**src/rtl/uart_pkg.sv**
```systemverilog
// Shared types for the oversampled UART receiver and related blocks.
package uart_pkg;

   localparam int UART_OSR_DEF = 16;

   typedef enum logic [2:0] {
      RX_IDLE    = 3'd0,
      RX_START   = 3'd1,
      RX_DATA    = 3'd2,
      RX_PARITY  = 3'd3,
      RX_STOP    = 3'd4,
      RX_WAIT_HI = 3'd5
   } rx_state_e;

   typedef struct packed {
      logic perr;
      logic ferr;
      logic brk;
   } uart_rx_status_t;

   // 2-of-3 majority used to reject single-sample line noise
   function automatic logic maj3(input logic a, input logic b, input logic c);
      return (a & b) | (a & c) | (b & c);
   endfunction

endpackage

```
**src/rtl/uart_baud_tick.sv**
```systemverilog
// Oversample tick generator: counts 0..i_div and pulses o_tick on the last count.
// Held at zero while i_clr is high so the first tick lands i_div+1 clocks after release.
module uart_baud_tick #(
   parameter int DIV_W = 16
) (
   input  logic             clk,
   input  logic             rstn,
   input  logic             i_clr,
   input  logic [DIV_W-1:0] i_div,
   output logic             o_tick
);

   logic [DIV_W-1:0] cnt_q;

   assign o_tick = !i_clr && (cnt_q == i_div);

   // free-running divider, wraps after reaching the divisor
   always_ff @(posedge clk or negedge rstn) begin
      if (!rstn) begin
         cnt_q <= '0;
      end else if (i_clr || (cnt_q == i_div)) begin
         cnt_q <= '0;
      end else begin
         cnt_q <= cnt_q + DIV_W'(1);
      end
   end

endmodule

```
**src/rtl/uart_rx_os.sv**
```systemverilog
// Oversampled UART receiver with majority vote, runtime divisor, optional parity,
// 1/2 stop bits and a valid/ready output carrying data plus error status.
//
// state      | meaning
// -----------+-------------------------------------------------------------
// RX_IDLE    | waiting for a falling edge on the line
// RX_START   | validating start bit; majority high means false start
// RX_DATA    | shifting in DLEN data bits, LSB first
// RX_PARITY  | sampling the parity bit and evaluating parity error
// RX_STOP    | sampling stop bit(s); frame completes at mid of the last one
// RX_WAIT_HI | after a framing error, blocks start detect until line is high
module uart_rx_os
   import uart_pkg::*;
#(
   parameter int DLEN  = 8,
   parameter int OSR   = UART_OSR_DEF,
   parameter int DIV_W = 16
) (
   input  logic             clk,
   input  logic             rstn,
   input  logic             i_rxs,
   input  logic [DIV_W-1:0] i_div,
   input  logic             i_par_en,
   input  logic             i_par_odd,
   input  logic             i_stop2,
   output logic             o_tvalid,
   input  logic             i_tready,
   output logic [DLEN-1:0]  o_tdata,
   output logic             o_perr,
   output logic             o_ferr,
   output logic             o_break,
   output logic             o_ovr,
   output logic             o_busy
);

   localparam int SCW = $clog2(OSR);
   localparam int BCW = $clog2(DLEN + 1);
   localparam logic [SCW-1:0] S_LO  = SCW'(OSR / 2 - 1);
   localparam logic [SCW-1:0] S_MID = SCW'(OSR / 2);
   localparam logic [SCW-1:0] S_HI  = SCW'(OSR / 2 + 1);
   localparam logic [SCW-1:0] S_END = SCW'(OSR - 1);
   localparam logic [BCW-1:0] B_LAST = BCW'(DLEN - 1);

   rx_state_e        state_q, state_d;
   logic             rxs_prev_q;
   logic [DIV_W-1:0] div_q;
   logic             par_en_q, par_odd_q, stop2_q;
   logic [SCW-1:0]   sctr_q;
   logic [BCW-1:0]   bctr_q;
   logic [1:0]       smp_q;
   logic [DLEN-1:0]  shreg_q;
   logic             perr_q, ferr_q, par_bit_q, stop_idx_q;

   logic             tvalid_q, ovr_q;
   logic [DLEN-1:0]  tdata_q;
   uart_rx_status_t  stat_q, stat_d;

   logic tick, tick_clr, start_det, in_frame;
   logic at_lo, at_mid, at_hi, at_end;
   logic bit_val, frame_done, ferr_final;

   assign tick_clr  = (state_q == RX_IDLE) || (state_q == RX_WAIT_HI);
   assign start_det = (state_q == RX_IDLE) && !i_rxs && rxs_prev_q;
   assign in_frame  = (state_q == RX_START) || (state_q == RX_DATA) ||
                      (state_q == RX_PARITY) || (state_q == RX_STOP);

   uart_baud_tick #(.DIV_W(DIV_W)) u_tick (
      .clk    (clk),
      .rstn   (rstn),
      .i_clr  (tick_clr),
      .i_div  (div_q),
      .o_tick (tick)
   );

   assign at_lo   = tick && (sctr_q == S_LO);
   assign at_mid  = tick && (sctr_q == S_MID);
   assign at_hi   = tick && (sctr_q == S_HI);
   assign at_end  = tick && (sctr_q == S_END);
   assign bit_val = maj3(smp_q[0], smp_q[1], i_rxs);

   assign ferr_final = ferr_q || !bit_val;

   // FSM state register
   always_ff @(posedge clk or negedge rstn) begin
      if (!rstn) begin
         state_q <= RX_IDLE;
      end else begin
         state_q <= state_d;
      end
   end

   // next-state decode; completion is flagged at the mid decision of the last stop bit
   always_comb begin
      state_d    = state_q;
      frame_done = 1'b0;
      case (state_q)
         RX_IDLE: begin
            if (start_det) state_d = RX_START;
         end
         RX_START: begin
            if (at_hi && bit_val) state_d = RX_IDLE;
            else if (at_end)      state_d = RX_DATA;
         end
         RX_DATA: begin
            if (at_end && (bctr_q == B_LAST)) state_d = par_en_q ? RX_PARITY : RX_STOP;
         end
         RX_PARITY: begin
            if (at_end) state_d = RX_STOP;
         end
         RX_STOP: begin
            if (at_hi && (!stop2_q || stop_idx_q)) begin
               frame_done = 1'b1;
               state_d    = ferr_final ? RX_WAIT_HI : RX_IDLE;
            end
         end
         RX_WAIT_HI: begin
            if (i_rxs) state_d = RX_IDLE;
         end
         default: state_d = RX_IDLE;
      endcase
   end

   // sampling, counters, shift register and per-frame config/status
   always_ff @(posedge clk or negedge rstn) begin
      if (!rstn) begin
         rxs_prev_q <= 1'b0;
         div_q      <= '0;
         par_en_q   <= 1'b0;
         par_odd_q  <= 1'b0;
         stop2_q    <= 1'b0;
         sctr_q     <= '0;
         bctr_q     <= '0;
         smp_q      <= '0;
         shreg_q    <= '0;
         perr_q     <= 1'b0;
         ferr_q     <= 1'b0;
         par_bit_q  <= 1'b0;
         stop_idx_q <= 1'b0;
      end else begin
         rxs_prev_q <= i_rxs;
         if (start_det) begin
            div_q      <= i_div;
            par_en_q   <= i_par_en;
            par_odd_q  <= i_par_odd;
            stop2_q    <= i_stop2;
            sctr_q     <= '0;
            bctr_q     <= '0;
            perr_q     <= 1'b0;
            ferr_q     <= 1'b0;
            par_bit_q  <= 1'b0;
            stop_idx_q <= 1'b0;
         end else if (in_frame && tick) begin
            if (at_lo)  smp_q[0] <= i_rxs;
            if (at_mid) smp_q[1] <= i_rxs;
            sctr_q <= at_end ? '0 : sctr_q + SCW'(1);
            if (at_hi) begin
               case (state_q)
                  RX_DATA:   shreg_q <= {bit_val, shreg_q[DLEN-1:1]};
                  RX_PARITY: begin
                     par_bit_q <= bit_val;
                     perr_q    <= ((^shreg_q) ^ bit_val) != par_odd_q;
                  end
                  RX_STOP:   if (!bit_val) ferr_q <= 1'b1;
                  default:   ;
               endcase
            end
            if (at_end) begin
               if (state_q == RX_DATA) bctr_q <= bctr_q + BCW'(1);
               if (state_q == RX_STOP) stop_idx_q <= 1'b1;
            end
         end
      end
   end

   always_comb begin
      stat_d.perr = perr_q && par_en_q;
      stat_d.ferr = ferr_final;
      stat_d.brk  = (shreg_q == '0) && (!par_en_q || !par_bit_q) && ferr_final;
   end

   // output beat register: load when empty or draining, otherwise drop and flag overrun
   always_ff @(posedge clk or negedge rstn) begin
      if (!rstn) begin
         tvalid_q <= 1'b0;
         tdata_q  <= '0;
         stat_q   <= '0;
         ovr_q    <= 1'b0;
      end else begin
         ovr_q <= 1'b0;
         if (frame_done) begin
            if (!tvalid_q || i_tready) begin
               tvalid_q <= 1'b1;
               tdata_q  <= shreg_q;
               stat_q   <= stat_d;
            end else begin
               ovr_q <= 1'b1;
            end
         end else if (tvalid_q && i_tready) begin
            tvalid_q <= 1'b0;
         end
      end
   end

   assign o_tvalid = tvalid_q;
   assign o_tdata  = tdata_q;
   assign o_perr   = stat_q.perr;
   assign o_ferr   = stat_q.ferr;
   assign o_break  = stat_q.brk;
   assign o_ovr    = ovr_q;
   assign o_busy   = (state_q != RX_IDLE);

endmodule
```
**config.mk**
```make
export PLATFORM = ihp-sg13g2
export DESIGN_NAME = uart_rx_os
export DESIGN_NICKNAME = d
export VERILOG_FILES = /design/src/rtl/uart_pkg.sv /design/src/rtl/uart_baud_tick.sv /design/src/rtl/uart_rx_os.sv
export SDC_FILE = /design/constraint.sdc
export NUM_CORES = 1
export LEC_CHECK = 0
export BUFFER_PORTS_ARGS = -buffer_cell sg13g2_buf_2
export CORE_ASPECT_RATIO = 0.75
export CORE_UTILIZATION = 51
export CTS_CLUSTER_SIZE = 5
export DETAILED_ROUTE_END_ITERATION = 8
export PLACE_DENSITY = 0.73
export SETUP_SLACK_MARGIN = 0.2
export SLEW_MARGIN = 0
export SYNTH_ARGS = -nofsm -noshare
export SYNTH_HDL_FRONTEND = slang
export SYNTH_SLANG_ARGS = --single-unit
```
**constraint.sdc**
```tcl
create_clock -name clk -period 1.8 [get_ports clk]
set_clock_uncertainty 0.05 [all_clocks]
set_input_delay 0.36 -clock clk [delete_from_list [all_inputs] [get_ports clk]]
set_output_delay 0.36 -clock clk [all_outputs]
set_load 0.005 [all_outputs]
```
=== Word-level counts from Yosys, hierarchy flattened ===
Index checks and enable logic that the tools add are counted.

* Equality and inequality tests: 20
* Mux-type cells: 42
* Bitwise logic cells: 7
* Reduce and logical (&&, ||, !) cells: 52
* $add $sub $neg: 3

{| class="wikitable"
|+ Operators with widths
! operator !! count
|-
| 2-to-1 mux 4 bit || 7
|-
| 2-to-1 mux 3 bit || 9
|-
| 2-to-1 mux 1 bit || 24
|-
| case mux 3 bit (6 select lines) || 1
|-
| adder 16 x 1 -> 16 bit (second input constant) || 1
|-
| == test 16 bit || 1
|-
| 2-to-1 mux 16 bit || 1
|-
| logical AND 1 bit || 15
|-
| AND reduction 3 bit || 5
|-
| nonzero test 2 bit || 7
|-
| == test 4 bit (second input constant) || 3
|-
| logical OR 1 bit || 9
|-
| adder 4 x 1 -> 4 bit (second input constant) || 2
|-
| == test 4 x 3 -> 1 bit (second input constant) || 2
|-
| logical NOT 8 bit || 1
|-
| != test 2 bit (second input constant) || 4
|-
| AND reduction 4 bit || 2
|-
| parity 8 bit || 1
|-
| logical NOT 1 bit || 7
|-
| == test 3 x 2 -> 1 bit (second input constant) || 2
|-
| == test 3 bit (second input constant) || 2
|-
| != test 2 x 1 -> 1 bit (second input constant) || 3
|-
| AND reduction 6 bit || 1
|-
| AND reduction 2 bit || 2
|-
| 9 further kinds || 12
|}

* Register bits after elaboration: 74
* Output and inout bits: 14
* Logic and storage cells: 146
* Input bits: 23

=== Longest topological paths before layout ===
Gate-level depths: netlist (run 1).

* Word-level depth: 10
* Gate-level depth with buffers: 9
* Mapped depth without buffers: 7

=== Cells and area by module ===
Synthesis (run 1) repeated with hierarchy kept, for this count alone.

* Cell total of the unflattened synthesis: 320
* Area total of the unflattened synthesis: 6568.1 µm²

{| class="wikitable"
|+ By module, submodules not included
! module !! area each (µm²) !! sequential area each (µm²) !! times used !! cells each
|-
| uart_rx_os || 4793.6 || 2841.4 || 1 || 218
|-
| uart_baud_tick || 1774.5 || 783.8 || 1 || 102
|}

=== Least setup slack after synthesis (run 1) ===
Ideal clock, no wire load.

* Path type: reg2reg
* Start point: register u_tick.cnt_q[4]
* End point: register shreg_q[7]
* Cell stages (with the launch flop): 9
* Slack: 0.212 ns
* Buffers on the path: 1
* Arrival time: 1.416 ns
* Library setup time: 0.122 ns
* Data required time: 1.628 ns
* Clock period less this slack: 1.588 ns
* Path through: dfrbpq_1 -> xnor2_1 -> nand4_1 -> nor4_2 -> nor2b_2 -> and2_1 -> and2_1 -> buf_8 -> mux2_1

* Cells in the longest elaborated chain, start to end: 4
* Elaborated cells between the ends (all ways): 5
* Those cells by class: 1 x eq/ne; 4 x reduce/logical

{| class="wikitable"
|+ Ends and longest elaborated chain
! what !! RTL line !! text
|-
| start, declared || uart_baud_tick.sv:13 || <nowiki>logic [DIV_W-1:0] cnt_q;</nowiki>
|-
| start signal, assigned || uart_baud_tick.sv:24 || <nowiki>cnt_q <= cnt_q + DIV_W'(1);</nowiki>
|-
| == test 16 bit (*) || uart_baud_tick.sv:15 || <nowiki>assign o_tick = !i_clr && (cnt_q == i_div);</nowiki>
|-
| logical AND 1 bit (*) || uart_baud_tick.sv:15 ||
|-
| logical AND 1 bit (on tied branches) || uart_rx_os.sv:77, uart_rx_os.sv:152 ||
|-
| AND reduction 4 bit (no source line) (*) || - ||
|-
| end signal, assigned || uart_rx_os.sv:158 || <nowiki>RX_DATA: shreg_q <= {bit_val, shreg_q[DLEN-1:1]};</nowiki>
|-
| end, declared || uart_rx_os.sv:51 || <nowiki>logic [DLEN-1:0] shreg_q;</nowiki>
|}

Mark *: on every way between the ends. The rest lies on a longest branch, timed or not.
A chain may end at the register's enable or synchronous reset.

=== Worst setup path in the final report (run 1) ===
* Start point: register u_tick.cnt_q[11]
* End point: register smp_q[0]

* Cells in the longest elaborated chain, start to end: 4
* Elaborated cells between the ends (all ways): 5
* Those cells by class: 1 x eq/ne; 4 x reduce/logical

{| class="wikitable"
|+ Ends and longest elaborated chain
! what !! RTL line !! text
|-
| == test 16 bit (*) || uart_baud_tick.sv:15 ||
|-
| logical AND 1 bit (*) || uart_baud_tick.sv:15 ||
|-
| logical AND 1 bit (on tied branches) || uart_rx_os.sv:75, uart_rx_os.sv:152 ||
|-
| AND reduction 3 bit (no source line) (*) || - ||
|-
| end signal, assigned || uart_rx_os.sv:153 || <nowiki>if (at_lo) smp_q[0] <= i_rxs;</nowiki>
|-
| end, declared || uart_rx_os.sv:50 || <nowiki>logic [1:0] smp_q;</nowiki>
|}

Marked as above.

==> run metrics, run 1 <==
Root Buffer=buf_4; Placement Cell Area=0.00693 mm2; Die Footprint=0.0218 mm2; post-route cell area=0.00754 mm2; Total Routing Usage GR=0.0677; # diodes=0; chip width=165 um; clk buf depth=2; number of setup violations in the final report=0; Slew @ Worst Pin=0.399 ns; n_taps=0; DRC viols=0; via/cell ratio=6.02; worst rel slew slack=0.841; Worst Setup Slack, final=0.256 ns; GRT Residual Overflow=0; sequential area share after synthesis=0.564; Leakage=340 nW; worst skew pair latency=0.34 ns; yosys warns=1; RSZ-0062 raised after global routing=true; first-pass GRT wire length=16,400 um; setup TNS=0 ns; final wirelength=10,400 um; H-tree Lvls=4; VDD IR-drop max=5050 uV; core box area=0.0122 mm2; worst-path fanout max=3; nets=438; Cell variety after synth=27; hold slack=0.0970 ns; wire per inst=24.8 um; WP data arrival=1.72 ns; Max Clk Rate=648 MHz; cell family with most CP delay=simple AND/OR/NAND/NOR gates; vias in the first global route=2,722; Max Transition Viols Final=0; Post-CTS Hold Buffers=0; I/O Pins=37; PortBufs=36; Startpoint Class=flop; routed length on Metal4=232 um; initial antenna violation count=0; worst min path class=in -> reg; Metal3 WL post-DR=5030 um; pin count of the biggest net entering global routing=17; synth top area cells=dfrbpq_1 56%, mux2_1 10%, xnor2_1 7.5%; CP cell instances=xnor2_1, nand4_1, nor4_2, buf_2, and3_1, nand4_1, nor2_1, mux2_1; Final Hold Viols=0; syn_nets=339; syn_area_per_cell=20.3 um2; vias post-DR=2,521; Crit path largest cell delay=0.21 ns; clock sink count=74; largest area contributor in the netlist=dfrbpq_1; share of post-route cells with drive strength above 1=0.200; final worst path period need=1.54 ns; pre-CTS WS=0.0637 ns; status=finished, violations left; ys flop type=dfrbpq_1; row count=25; max-cap viol count=0; most common library cells after synthesis=74 x dfrbpq_1, 43 x nor2_1, 36 x mux2_1; Critical path buffers and inverters=1; mapped cell area=0.00642 mm2; Synth top area share=0.564; power per cell area=451 mW/mm2; Num CTS Buffers=17; hpwl dp=7560 um; die height=132 um; P&R area growth vs syn=17.5%; Crit-path slowest cell=dfrbpq_1; CP Class=reg -> reg; max-fanout violation count=1; violations in the final reports=max-fanout violations; Pre-antenna DRT Iters=4; clk slew on worst S/H paths=0.03 ns; CP Capture Type=flop; Filler Cell Count=597; CP most frequent cell=nand4_1; Routability Congestion=0.456; #FFs+latches synth=74; TritonCTS clock tree=built; initial drt markers=131; initial core utilization=0.526; Final period util=0.858; cell with the most instances after synthesis=dfrbpq_1; Routed Antenna Nets=0; Mapped Cells=316; Worst Path Required=1.97 ns; wl on Metal2=5150 um
-- metal layers --
metal,vias to the layer above,track usage,share of wire
Metal5,-,0,0
Metal4,0,0.00187,0.022
Metal3,39,0.122,0.48
Metal2,1145,0.149,0.49
Metal1,1337,-,-
-- cells in the final DEF, fill, tap and decap left out --
| cell type | Yosys | layout |
|---|---|---|
| buf_4 | 5 | 3 |
| nor2_2 | 0 | 1 |
| a21oi_2 | 0 | 1 |
| xnor2_1 | 33 | 33 |
| nand4_1 | 11 | 11 |
| a22oi_1 | 1 | 1 |
| and2_2 | 0 | 2 |
| nor3_2 | 0 | 2 |
| nor2_1 | 43 | 42 |
| buf_2 | 0 | 44 |
| nor2b_1 | 5 | 3 |
| nor2b_2 | 1 | 3 |
| xor2_1 | 16 | 16 |
| buf_1 | 4 | 43 |
| nor4_2 | 1 | 2 |
| or2_2 | 1 | 1 |
| and3_1 | 3 | 3 |
| a21o_1 | 5 | 5 |
| dfrbpq_1 | 74 | 69 |
| inv_1 | 6 | 12 |
| nand2b_1 | 6 | 6 |
| dfrbpq_2 | 0 | 5 |
| nor3_1 | 5 | 3 |
| and4_2 | 0 | 2 |
| and2_1 | 4 | 2 |
| buf_8 | 2 | 18 |
| nor4_1 | 4 | 3 |
| o21ai_1 | 12 | 12 |
| a21oi_1 | 8 | 7 |
| nand3b_1 | 2 | 2 |
| nand3_1 | 7 | 7 |
| nand2_1 | 19 | 19 |
| mux2_1 | 36 | 36 |
-- logic make-up (layout without fill, tap and decap cells) --
group,count (synthesis),in the layout,synth area share
DFF,74,74,0.564
buffers and inverters,17,120,0.0282
and+or+nand+nor,114,114,0.155
xor gates and xnor gates,49,49,0.111
muxes,36,36,0.102
AOI/OAI and AO/OA,26,26,0.0398
-- where the power goes --
part           switching (mW)  internal (mW)
Clock                   0.435          0.680
Combinational          0.0409         0.0325
Sequential            0.00677           2.21
-- flip-flops by register name, summed over array words and instances (netlist names) --
| register | count |
|---|---|
| par_en_q | 1 |
| smp_q | 2 |
| o_ovr | 1 |
| o_tvalid | 1 |
| o_break | 1 |
| div_q | 16 |
| stop_idx_q | 1 |
| o_tdata | 8 |
| perr_q | 1 |
| shreg_q | 8 |
| par_odd_q | 1 |
| state_q | 3 |
| u_tick.cnt_q | 16 |
| par_bit_q | 1 |
| ferr_q | 1 |
| o_perr | 1 |
| stop2_q | 1 |
| o_ferr | 1 |
| sctr_q | 4 |
| bctr_q | 4 |
| rxs_prev_q | 1 |
-- area by class of cell --
type                       count  area [um2]  area share
inverter                       6        32.7     0.00433
clock buffer                  17         392      0.0519
timing repair buffer          91         787       0.104
multi-input combinational    225        2670       0.353
sequential                    74        3630       0.482
clock inverter                 6        32.7     0.00433
-- repair_timing --
| action | 4_1_cts | 5_1_grt |
|---|---|---|
| setup endpoints to repair | 24 | 42 |
| pin swaps | 4 | 16 |
| resized for setup | 1 | 23 |
| setup buffers | 2 | 11 |
| gates cloned | 0 | 0 |
-- worst reg2reg max path, delay by kind of cell (launching register included) --
family	cells	stage delay (ns)
buffers and inverters	1	0.13
and+or+nand+nor	5	0.75
xor gates and xnor gates	1	0.11
DFF	1	0.21
muxes	1	0.17
-- through the flow --
stage          std cells  total power [mW]   util
3_3_place_gp         383              2.31  0.568
4_1_cts              408              3.42  0.604
6_report             419              3.40  0.618
5_1_grt              419              3.50  0.618
2_1_floorplan        316              2.26      -
3_5_place_dp         383              2.31  0.568
-- worst paths after layout --
kind	startpoint	slack, ns	to	depth (start not counted)
min	i_rxs	0.1	rxs_prev_q	1
max in group asynchronous	rstn	1.01	u_tick.cnt_q[9]	3
min in group asynchronous	rstn	0.20	sctr_q[3]	1
max	u_tick.cnt_q[11]	0.26	smp_q[0]	8
min reg2reg	o_perr	0.23	o_perr	2
max reg2reg	u_tick.cnt_q[11]	0.26	smp_q[0]	8
(Power assumes the default switching activity.)
==> run 2: changes to the inputs <==
--- a/config.mk
+++ b/config.mk
@@ -12,7 +12,7 @@
 export DETAILED_ROUTE_END_ITERATION = 8
 export PLACE_DENSITY = 0.73
 export SETUP_SLACK_MARGIN = 0.2
-export SLEW_MARGIN = 0
+export SLEW_MARGIN = 10
 export SYNTH_ARGS = -nofsm -noshare
 export SYNTH_HDL_FRONTEND = slang
 export SYNTH_SLANG_ARGS = --single-unit
==> constraint.sdc (replaced) <==
create_clock -name clk -period 1.51 [get_ports clk]
set_clock_uncertainty 0.05 [all_clocks]
set_input_delay 0.302 -clock clk [delete_from_list [all_inputs] [get_ports clk]]
set_output_delay 0.302 -clock clk [all_outputs]
set_load 0.005 [all_outputs]
==> run 2 against run 1 <==
Effect of this change: the run still ends with max-fanout violations unresolved; global-route usage rose by 0.51 points; first-iteration DRC count shrank 29%; register-to-register slack lost 0.24 ns; utilization increased by 2.8 points; non-clock buffer count up 26; die area is the same; worst hold slack lost 0.046 ns; largest power group unchanged.
==> run metrics, run 2 (synthesis gave the netlist of run 1 again) <==
P&R area growth vs syn=22.9%; CP cell instances=xnor2_1, nand4_1, nor4_2, buf_2, and3_2, nand4_1, nor2_1, mux2_1; H-tree Lvls=4 (unchanged); Placement Cell Area=0.00708 mm2 (+2.3%); Post-CTS Hold Buffers=0 (unchanged); Slew @ Worst Pin=0.307 ns (-0.0917 ns); TritonCTS clock tree=built; violations in the final reports=max-fanout violations; Die Footprint=0.0218 mm2 (unchanged); via/cell ratio=5.78 (-3.9%); Max Transition Viols Final=0 (unchanged); commonest non-fill, non-tap cell in the layout=buf_1; chip width=165 um (unchanged); Largest regs=div_q x16, u_tick.cnt_q x16; vias post-DR=2,625 (+4.1%); CP most frequent cell=nand4_1; Critical path buffers and inverters=1 (unchanged); Seq. cell area=0.00365 mm2 (+0.35%); area of the multi-input gates=0.00269 mm2 (+0.82%); initial antenna violation count=0 (unchanged); clk buf depth=2 (unchanged); die height=132 um (unchanged); first-pass GRT wire length=17,700 um (+8.2%); vias in the first global route=2,808 (+3.2%); Routability Congestion=0.458 (+0.46%); core box area=0.0122 mm2 (unchanged); hpwl dp=8100 um (+7.1%); clk slew on worst S/H paths=0.04 ns (about the same); Routed Antenna Nets=0 (unchanged); worst rel slew slack=0.878 (+0.0366); Root Buffer=buf_4; Leakage=323 nW (-5.0%); CP Class=reg -> reg; Crit path largest cell delay=0.22 ns (about the same); final worst path period need=1.50 ns (-0.0486 ns); PortBufs=36 (unchanged); initial drt markers=93 (-29%); worst min path class=in -> reg; Worst Setup Slack, final=0.0144 ns (-0.241 ns); pre-CTS WS=-0.0399 ns (-0.104 ns); nets=464 (+5.9%); Final period util=0.990 (+0.133); clock sink count=74 (unchanged); Startpoint Class=flop; number of setup violations in the final report=0 (unchanged); GRT Residual Overflow=0 (unchanged); status=finished, violations left; # diodes=0 (unchanged); Max Clk Rate=669 MHz (+3.3%); n_taps=0 (unchanged); Filler Cell Count=581 (-2.7%); cell family with most CP delay=simple AND/OR/NAND/NOR gates; utilization after layout=0.647 (+0.0284); final wirelength=11,300 um (+8.4%); pin count of the biggest net entering global routing=17 (unchanged); VDD IR-drop max=8440 uV (+67%); max-cap viol count=0 (unchanged); worst skew pair latency=0.33 ns (about the same); Num CTS Buffers=17 (unchanged); worst-path fanout max=4 (+1); Final Hold Viols=0 (unchanged); Total Routing Usage GR=0.0728 (+0.00510); max-fanout violation count=1 (unchanged); setup TNS=0 ns (unchanged); WP data arrival=1.66 ns (-0.06 ns); initial core utilization=0.526 (unchanged); I/O Pins=37 (unchanged); total power after layout=4.16 mW (+22%); CP Capture Type=flop; wire per inst=24.9 um (about the same); post-route cell area=0.00789 mm2 (+4.6%); Crit-path slowest cell=dfrbpq_2; Pre-antenna DRT Iters=4 (unchanged); RSZ-0062 raised after global routing=true; DRC viols=0 (unchanged); row count=25 (unchanged); commonest cells after routing, fill and taps aside=67 x buf_1, 62 x dfrbpq_1, 53 x buf_2, 40 x nor2_1, 36 x mux2_1; Worst Path Required=1.67 ns (-0.30 ns); power per cell area=527 mW/mm2 (+17%); share of post-route cells with drive strength above 1=0.238 (+0.0374)
## run 2: cell count changes in the layout (fill, tap and decap cells not counted), sizes merged
| cell | previous run | this run |
|---|---|---|
| buf | 108 | 143 |
## run 2: worst paths after layout
path                                   from    endpoint  slack, ns  depth (start not counted)
max in group asynchronous              rstn   bctr_q[1]       0.81                          3
min                                   i_rxs  rxs_prev_q       0.05                          1
max reg2reg                u_tick.cnt_q[13]    smp_q[0]       0.01                          8
max                        u_tick.cnt_q[13]    smp_q[0]       0.01                          8
min in group asynchronous              rstn   sctr_q[3]       0.16                          1
min reg2reg                          o_perr      o_perr       0.23                          2
## run 2: power by group
group	switching [mW]	internal, mW
Sequential	0.00814	2.63
Clock	0.548	0.876
Combinational	0.0502	0.0397
Total	0.606	3.55
## run 2: per-layer routing
metal,wire (um),track usage,share of wire
Metal5,0,0,0
Metal4,175,0.00104,0.016
Metal3,5330,0.124,0.47
Metal2,5770,0.170,0.51
## run 2: through the flow
step / hold WS [ns] / instances
after floorplan: 0.212 / 316
after global placement: 0.222 / 400
after detailed placement: 0.225 / 400
after CTS: 0.0407 / 443
after global routing: 0.0333 / 454
final: 0.0510 / 454
## run 2: final cells by class
cell class              count  area share
repair buffers            117       0.131
multi-input cells         225       0.341
flip-flops and latches     74       0.462
clock inverters             6     0.00414
clock buffers              26      0.0579
inverters                   6     0.00414
## run 2: timing repair
item,4_1_cts,5_1_grt
gates cloned,0,0
pin swaps,13,11
setup buffers,11,11
setup endpoints to repair,50,71
gates resized for setup,19,19
==> run 3: changes to the inputs <==
--- a/config.mk
+++ b/config.mk
@@ -5,6 +5,7 @@
 export SDC_FILE = /design/constraint.sdc
 export NUM_CORES = 1
 export LEC_CHECK = 0
+export ABC_AREA = 1
 export BUFFER_PORTS_ARGS = -buffer_cell sg13g2_buf_2
 export CORE_ASPECT_RATIO = 0.75
 export CORE_UTILIZATION = 51
==> run 3 against run 2 <==
Effect of this change: the flow finishes with violations (max-fanout violations, negative setup slack); utilization is 3.0 points higher; critical path type unchanged; routed wire length rose by 13%; sequential power decreased by 2%; final cell count increased by 15%; combinational power fell by 37%; maximum frequency is 4.4% lower; worst hold slack lost 0.026 ns; sequential share of layout area is 2.0 points lower.
==> run metrics, run 3 <==
share of post-route cells with drive strength above 1=0.317 (+0.0795); worst-path fanout max=4 (unchanged); syn_nets=408 (+20%); CP Class=reg -> reg; first-pass GRT wire length=19,900 um (+12%); CP Capture Type=flop; via/cell ratio=5.93 (+2.5%); mapped cell area=0.00641 mm2 (-0.23%); core box area=0.0122 mm2 (unchanged); clk buf depth=2 (unchanged); row count=25 (unchanged); pin count of the biggest net entering global routing=17 (unchanged); ys flop type=dfrbpq_1; initial antenna violation count=0 (unchanged); die height=132 um (about the same); syn_area_per_cell=16.6 um2 (-18%); initial drt markers=230 (+150%); Max Clk Rate=639 MHz (-4.4%); reg-to-reg critical path startpoint=u_tick.cnt_q[0]; Final period util=1.04 (+0.0461); most common library cells after synthesis=74 x dfrbpq_1, 61 x nand2_1, 47 x inv_1; commonest non-fill, non-tap cell in the layout=dfrbpq_1; clk slew on worst S/H paths=0.03 ns (about the same); GRT Residual Overflow=0 (unchanged); n_taps=0 (unchanged); worst skew pair latency=0.34 ns (about the same); total power after layout=4.07 mW (-2.1%); hold path start=i_rxs; Placement Cell Area=0.00699 mm2 (-1.3%); final worst path period need=1.57 ns (+0.0696 ns); Total Routing Usage GR=0.0808 (+0.00799); Hold Path Cell Cnt=1 (unchanged); P&R area growth vs syn=28.9%; nets=533 (+15%); sequential area share after synthesis=0.566 (+0.00128); Routability Congestion=0.447 (-2.3%); H-tree Lvls=4 (unchanged); final wirelength=12,700 um (+13%); initial core utilization=0.525 (-0.00119); Root Buffer=buf_4; pre-CTS WS=-0.0628 ns (-0.0229 ns); synth top area cells=dfrbpq_1 57%, nand2_1 6.9%, nor2_1 5.1%; Num CTS Buffers=17 (unchanged); Startpoint Class=flop; hpwl dp=8300 um (+2.5%); max-cap viol count=0 (unchanged); Routed Antenna Nets=0 (unchanged); R2R cell count=14 (+6); Worst Setup Slack, final=-0.0552 ns (-0.0696 ns); worst rel slew slack=0.892 (+0.0144); max-fanout violation count=1 (unchanged); Slew @ Worst Pin=0.271 ns (-0.0361 ns); hold slack=0.0252 ns (-0.0258 ns); VDD IR-drop max=10,900 uV (+29%); placed instance count=448 (+12%); Final Hold Viols=0 (unchanged); Worst R2R Setup Slack=-0.06 ns (-0.07 ns); status=finished, violations left; Cell variety after synth=27 (unchanged); I/O Pins=37 (unchanged); commonest cells after routing, fill and taps aside=59 x dfrbpq_1, 56 x buf_1, 52 x buf_2, 44 x inv_1, 44 x nand2_1; Largest regs=div_q x16, u_tick.cnt_q x16; vias in the first global route=3,130 (+11%); Leakage=306 nW (-5.4%); RSZ-0062 raised after global routing=true; hold endpoint=rxs_prev_q; PortBufs=36 (unchanged); non-filler cells, final=523 (+15%); cell with the most instances after synthesis=dfrbpq_1; worst min path class=in -> reg; power per cell area=492 mW/mm2 (-6.5%); wire per inst=24.3 um (-2.2%); Die Footprint=0.0217 mm2 (-0.17%); DRC viols=0 (unchanged); # diodes=0 (unchanged); post-route cell area=0.00826 mm2 (+4.7%); Reg-to-Reg End=o_ferr; vias post-DR=3,099 (+18%); largest area contributor in the netlist=dfrbpq_1; TritonCTS clock tree=built; WP data arrival=1.72 ns (+0.06 ns); chip width=164 um (about the same); Synth top area share=0.566 (+0.00128); number of setup violations in the final report=14 (+14); #FFs+latches synth=74 (unchanged); Max Transition Viols Final=0 (unchanged); Pre-antenna DRT Iters=4 (unchanged); Mapped Cells=385 (+22%); yosys warns=1 (unchanged); Worst Path Required=1.67 ns (about the same); violations in the final reports=max-fanout violations, negative setup slack; clock sink count=74 (unchanged)
run 3: cell types whose count changed in the layout (fill, tap and decap cells not counted), moves of 12 or more:
| cell | change |
|---|---|
| mux2_1 | -21 |
| nand2_2 | +16 |
| inv_1 | +32 |
| nand2_1 | +31 |
| o21ai_1 | +16 |
| xnor2_1 | -12 |
| xor2_1 | -14 |
run 3: timing repair:
action | in CTS | in global routing
resized for setup | 58 | 36
pin swaps | 23 | 24
hold buffers | 0 | 0
setup endpoints to repair | 46 | 69
cloned | 0 | 0
setup buffers | 32 | 11
run 3: report_power, final:
part           switching, mW  internal, mW
Combinational         0.0333        0.0237
Sequential          0.000275          2.58
Clock                  0.550         0.877
run 3: worst max path at each step:
stage / startpoint / to / slack (ns)
3_5_place_dp: u_tick.cnt_q[4] / bctr_q[1] / -0.06
3_3_place_gp: u_tick.cnt_q[9] / shreg_q[6] / 0.04
2_1_floorplan: u_tick.cnt_q[0] / u_tick.cnt_q[15] / 0.16
4_1_cts: u_tick.cnt_q[1] / u_tick.cnt_q[15] / 0.07
6_report: u_tick.cnt_q[0] / o_ferr / -0.06
5_1_grt: u_tick.cnt_q[0] / o_tdata[2] / -0.18
run 3: final cells by class:
type	instances	area [um2]
multi-input cells	255	2670
repair buffers	114	1160
flip-flops and latches	74	3650
clock inverters	6	32.7
fillers	574	3940
clock buffers	26	457
inverters	48	294
run 3: per-stage QoR:
stage / setup TNS (ns) / util
floorplan: 0 / -
global placement: 0 / 0.573
detailed placement: -0.101 / 0.573
CTS: 0 / 0.657
global route: -3.66 / 0.677
finish: -0.492 / 0.677
run 3: kinds of logic (layout without fill, tap and decap cells):
group / count (synthesis) / in the layout / synth area share
compound gates: 48 / 48 / 0.0685
xor+xnor: 23 / 23 / 0.0521
buf+inv: 56 / 194 / 0.0532
flops: 74 / 74 / 0.566
mux: 15 / 15 / 0.0425
simple gates: 169 / 169 / 0.218
run 3: critical path: stages, from the launching register on:
cell and delay [ns]:
dfrbpq_2 0.19, buf_2 0.08, xnor2_1 0.09, nand2_1 0.09, nor2_2 0.08, nand2_2 0.06, nor2_2 0.09, nand2_2 0.10
nor2b_2 0.10, nand2_2 0.08, inv_2 0.03, nand3_1 0.10, buf_4 0.13, buf_8 0.08, o21ai_1 0.08
run 3: per-layer routing:
| layer | global-route usage | part of all wire | wire length, um | up-vias |
|---|---|---|---|---|
| Metal4 | 0.00207 | 0.045 | 577 | 8 |
| Metal2 | 0.199 | 0.51 | 6520 | 1429 |
| Metal5 | 0 | 0.0034 | 43 | - |
| Metal3 | 0.129 | 0.44 | 5580 | 95 |
| Metal1 | - | - | - | 1567 |
